<file path="src/rtl/cpu_types_pkg.sv">
// Shared CPU type definitions: default register-file geometry, the data word
// type and the pending-write counter type used by the register file.
package cpu_types_pkg;

    localparam int DEF_DW  = 32;
    localparam int DEF_AW  = 5;
    localparam int DEF_NRD = 2;
    localparam int DEF_PW  = 2;

    typedef logic [DEF_DW-1:0] word_t;
    typedef logic [DEF_PW-1:0] pend_t;

endpackage

</file>
<file path="src/rtl/pend_scoreboard.sv">
// Pending-write scoreboard: one saturating-by-backpressure counter per
// architectural register (register 0 is never tracked). Counts issued but
// not yet written-back results and produces the issue handshake.
module pend_scoreboard
    import cpu_types_pkg::*;
#(
    parameter int AW  = DEF_AW,
    parameter int NRD = DEF_NRD,
    parameter int PW  = DEF_PW
) (
    input  logic                     CLK,
    input  logic                     RST,
    input  logic                     wen,
    input  logic [AW-1:0]            wsel,
    input  logic                     iss_valid,
    input  logic [AW-1:0]            iss_wsel,
    output logic                     iss_ready,
    input  logic                     flush,
    input  logic [NRD-1:0][AW-1:0]   rsel,
    output logic [NRD-1:0][PW-1:0]   pend_rd
);

    localparam int DEPTH = 1 << AW;

    logic [PW-1:0]    pend [DEPTH];
    logic [DEPTH-1:0] inc;
    logic [DEPTH-1:0] wr;
    logic             full;
    logic             same_wr;
    logic             accept;

    // Issue is refused only when the destination counter is at its maximum
    // and no write to that register retires one entry in the same cycle.
    always_comb begin
        full      = (pend[iss_wsel] == {PW{1'b1}});
        same_wr   = wen && (wsel == iss_wsel);
        iss_ready = (iss_wsel == '0) || !full || same_wr;
        accept    = iss_valid && iss_ready;
    end

    // Decode per-register increment and write strobes.
    always_comb begin
        inc = '0;
        wr  = '0;
        for (int r = 1; r < DEPTH; r++) begin
            inc[r] = accept && (iss_wsel == AW'(r));
            wr[r]  = wen && (wsel == AW'(r));
        end
    end

    // Counter update: flush wins over issue; issue+write cancel; a write to an
    // idle register leaves the counter at zero.
    always_ff @(posedge CLK or posedge RST) begin
        if (RST) begin
            for (int r = 0; r < DEPTH; r++) pend[r] <= '0;
        end else if (flush) begin
            for (int r = 0; r < DEPTH; r++) pend[r] <= '0;
        end else begin
            for (int r = 1; r < DEPTH; r++) begin
                if (inc[r] && !wr[r])
                    pend[r] <= pend[r] + 1'b1;
                else if (!inc[r] && wr[r] && (pend[r] != '0))
                    pend[r] <= pend[r] - 1'b1;
            end
        end
    end

    // Per-read-port view of the pending counters.
    always_comb begin
        for (int i = 0; i < NRD; i++) pend_rd[i] = pend[rsel[i]];
    end

endmodule

</file>
<file path="src/rtl/bypass_regfile.sv">
// Register file with per-register pending-write tracking and combinational
// read ports. Register 0 is hard-wired to zero.
// Optional feature: define RF_BYPASS_EN to forward same-cycle writeback data
// to matching read ports (and clear busy when that write retires the last
// outstanding result).
module bypass_regfile
    import cpu_types_pkg::*;
#(
    parameter int DW  = DEF_DW,
    parameter int AW  = DEF_AW,
    parameter int NRD = DEF_NRD,
    parameter int PW  = DEF_PW
) (
    input  logic                     CLK,
    input  logic                     RST,
    input  logic                     wen,
    input  logic [AW-1:0]            wsel,
    input  logic [DW-1:0]            wdat,
    input  logic [NRD-1:0][AW-1:0]   rsel,
    output logic [NRD-1:0][DW-1:0]   rdat,
    output logic [NRD-1:0]           busy,
    input  logic                     iss_valid,
    input  logic [AW-1:0]            iss_wsel,
    output logic                     iss_ready,
    input  logic                     flush
);

    localparam int DEPTH = 1 << AW;

    logic [DW-1:0]            mem [DEPTH];
    logic [NRD-1:0][PW-1:0]   pend_rd;

    pend_scoreboard #(
        .AW  (AW),
        .NRD (NRD),
        .PW  (PW)
    ) u_pend (
        .CLK       (CLK),
        .RST       (RST),
        .wen       (wen),
        .wsel      (wsel),
        .iss_valid (iss_valid),
        .iss_wsel  (iss_wsel),
        .iss_ready (iss_ready),
        .flush     (flush),
        .rsel      (rsel),
        .pend_rd   (pend_rd)
    );

    // Storage: register 0 is never written so it always reads zero.
    always_ff @(posedge CLK or posedge RST) begin
        if (RST) begin
            for (int r = 0; r < DEPTH; r++) mem[r] <= '0;
        end else if (wen && (wsel != '0)) begin
            mem[wsel] <= wdat;
        end
    end

`ifdef RF_BYPASS_EN
    // Read mux with forwarding; forwarding is suppressed while in reset so
    // the file reads zero throughout.
    always_comb begin
        for (int i = 0; i < NRD; i++) begin
            if (!RST && wen && (wsel != '0) && (wsel == rsel[i])) begin
                rdat[i] = wdat;
                busy[i] = (pend_rd[i] > PW'(1));
            end else begin
                rdat[i] = mem[rsel[i]];
                busy[i] = (pend_rd[i] != '0);
            end
        end
    end
`else
    // Read mux straight from storage; busy reflects the pre-edge counters.
    always_comb begin
        for (int i = 0; i < NRD; i++) begin
            rdat[i] = mem[rsel[i]];
            busy[i] = (pend_rd[i] != '0);
        end
    end
`endif

endmodule

</file>
<file path="config.mk">
export PLATFORM = ihp-sg13g2
export DESIGN_NAME = bypass_regfile
export DESIGN_NICKNAME = d
export VERILOG_FILES = /design/src/rtl/cpu_types_pkg.sv /design/src/rtl/pend_scoreboard.sv /design/src/rtl/bypass_regfile.sv
export SDC_FILE = /design/constraint.sdc
export NUM_CORES = 2
export LEC_CHECK = 0
export BUFFER_PORTS_ARGS = -buffer_cell sg13g2_buf_2
export CAP_MARGIN = 20
export CORE_UTILIZATION = 45
export CTS_CLUSTER_DIAMETER = 150
export DETAILED_ROUTE_END_ITERATION = 8
export GPL_TIMING_DRIVEN = 0
export PLACE_DENSITY = 0.65
export SLEW_MARGIN = 10
export SYNTH_ARGS = -nofsm -noshare
export SYNTH_HDL_FRONTEND = slang
export SYNTH_HIERARCHICAL = 1
export SYNTH_SLANG_ARGS = --single-unit
</file>
<file path="constraint.sdc">
create_clock -name CLK -period 28.5 [get_ports CLK]
set_input_delay 1.425 -clock CLK [delete_from_list [all_inputs] [get_ports CLK]]
set_output_delay 1.425 -clock CLK [all_outputs]
set_load 0.005 [all_outputs]
</file>
==> metrics.txt <==
status=finished, violations left; violated checks=fanout limit; Final Setup Violations=0; cell taking the most area after synthesis=dfrbpq_1; post-cts resize count=0; # IOs=124; Overflow after GRT=0; core area=246,000 um^2; DIE WIDTH=533 um; latest clock arrival within the worst-skew pair=440 ps; DIE AREA=284,000 um^2; Startpoint Class=input port; count of cell types in the netlist=41; period utilization=23.3%; top cells by area, synth=dfrbpq_1 46%, mux2_1 19%, mux4_1 13%; proportion of netlist area held by the largest area contributor=46.3%; Leak=8660 nW; Die Span Y=533 um; Sw Pwr=952 uW; DP Wirelength=336,000 um; Final Max Tran Viols=0; DR vias/cell=8.91; #FFs+latches synth=1,054; Final TNS setup=0 ps; Cell Rows=131; first-pass GRT wire length=553,000 um; vias in the first global route=46,900; worst-path fanout max=8; clk buf depth=4; Final Hold Viols=0; r2r endpoint=u_pend/pend[56]; leading cell types in the layout, fill and taps excluded=1,185 x mux2_1, 1,054 x dfrbpq_1, 763 x buf_1; Int Pwr=3.66 mW; initial antenna violation count=8; WL/cell=78.5 um; largest net degree at the start of global routing=17; sequential share of power=54.1%; # DRC=0; CTS sink cnt=1,054; Slew HR=58.5%; area of the mapped netlist=111,000 um^2; beginning of the critical path=rsel[2]; combinational share of power=14.0%; Tot GR Track Use=19.3%; Initial Utilization=45.3%; clock power share=31.8%; Critical Path RT=27,070 ps; final wirelength=436,000 um; crit path time final=6640 ps; H-tree levels=5; worst hold start=mem[127]; root buf cell=buf_16; Hold EP=mem[127]; final core occ=50.8%; switching part of the total=20.6%; Final Skew=6.35 ps; crit path DAT=5220 ps; Mean Syn Cell Area=23.8 um^2; I/O Buffers=77; post-CTS setup buffers=0; worst slew pin tran=1040 ps; Critical Path End Type=output pin; Max Clk Rate=151 MHz; Placer Congestion=0.581; layout overhead on the synthesized area=12.2%; Crit Path Class=in2out; share of layout cells above drive strength 1=13.1%; Max-Cap Viols=0; Power Total=4.62 mW; Metal4 wire len=61,300 um; Num CTS Buffers=182; WL Metal3=196,000 um; WL Metal2=164,000 um; ys flop type=dfrbpq_1; cell count after placement=5,355; RSZ-0062 raised after global routing=false; Syn. warnings=4; first-pass detailed-route iteration total=5; reg2reg start=u_pend/pend[54]; commonest non-fill, non-tap cell in the layout=mux2_1; CTS clk-pin slew, worst paths=20 ps; Mapped Nets=4,736; hold-fix buffers at CTS=0; initial drt markers=6,077; Hold Crit Class=reg2reg; sequential fraction of the synthesis area=46.3%; reg-to-reg setup timing slack=26,780 ps; Pwr Density=37.0 nW/um^2; max-fanout violation count=2; CTS tree=done; final std cells w/o fill=5,549; Final nets=5,596; via count=49,400; Post-Syn Instances=4,679; worst r2r path cells=10; hold depth=1; Routed Antenna Nets=0; # Taps=0; VDD IR-drop max=0.739 mV
-- worst max-delay path by stage --
stage,to,slack (ps)
final,rdat[25],21860
after detailed placement,rdat[25],22070
after CTS,rdat[25],22050
after floorplan,mem[0],10260
after global placement,mem[396],2840
after global routing,rdat[25],21910
-- worst max-delay path, cell delays in order --
cell,delay [ps]
buf_2,100
buf_8,110
buf_1,360
buf_16,190
buf_1,480
buf_8,250
buf_1,530
buf_8,240
buf_1,560
mux4_1,250
a22oi_1,110
nand4_1,410
buf_2,180
-- layer usage --
metal | track usage (%) | part of all wire (%) | vias up
Metal5 | 1.94 | 3.5 | -
Metal3 | 31.8 | 45 | 3953
Metal2 | 37.2 | 38 | 24400
Metal4 | 7.02 | 14 | 587
Metal1 | - | - | 20400
-- synth_stat cells (106+ instances only) --
cell type,count
buf_1,167
nor2_1,141
a21oi_1,125
nand2_1,116
mux2_1,1185
o21ai_1,270
a22oi_1,186
buf_4,106
buf_8,202
dfrbpq_1,1054
mux4_1,372
nand2b_1,205
-- area by class of cell --
type / instances / area [um^2]
Multi-Input combinational cell: 3040 / 50100
Buffer: 551 / 9440
Fill cell: 12700 / 121000
Sequential cell: 1054 / 51600
Clock buffer: 187 / 8480
Timing Repair Buffer: 676 / 5090
Inverter: 34 / 216
Clock inverter: 3 / 29.0
Antenna cell: 4 / 21.8
-- power groups by stage --
stage          logic (mW)  clock network, mW  registers [mW]
3_3_place_gp        0.579                  0            2.69
3_5_place_dp        0.626                  0            2.51
4_1_cts             0.631               1.44            2.49
6_report            0.650               1.47            2.50
2_1_floorplan       0.439                  0            2.58
5_1_grt             0.671               1.50            2.52
-- sequential cells by signal, summed over array words and instances, names as in the netlist --
name	count
mem	992
u_pend/pend	62
-- logic make-up after synthesis --
family / after synthesis / synth area share (%)
simple gates: 770 / 6.25
mux: 1557 / 32.0
buf+inv: 585 / 8.66
xor+xnor: 17 / 0.221
compound gates: 696 / 6.51
flops: 1054 / 46.3
-- metrics by stage --
| stage | setup WS, ps | instance area (um^2) | hold slack (ps) |
|---|---|---|---|
| 5_1_grt | 21910 | 125000 | 335 |
| 6_report | 21860 | 125000 | 327 |
| 2_1_floorplan | 10260 | 111000 | 304 |
| 3_3_place_gp | 2840 | 112000 | 315 |
| 4_1_cts | 22050 | 125000 | 324 |
| 3_5_place_dp | 22070 | 117000 | 316 |
No activity file was read; power rests on OpenSTA's default activity.
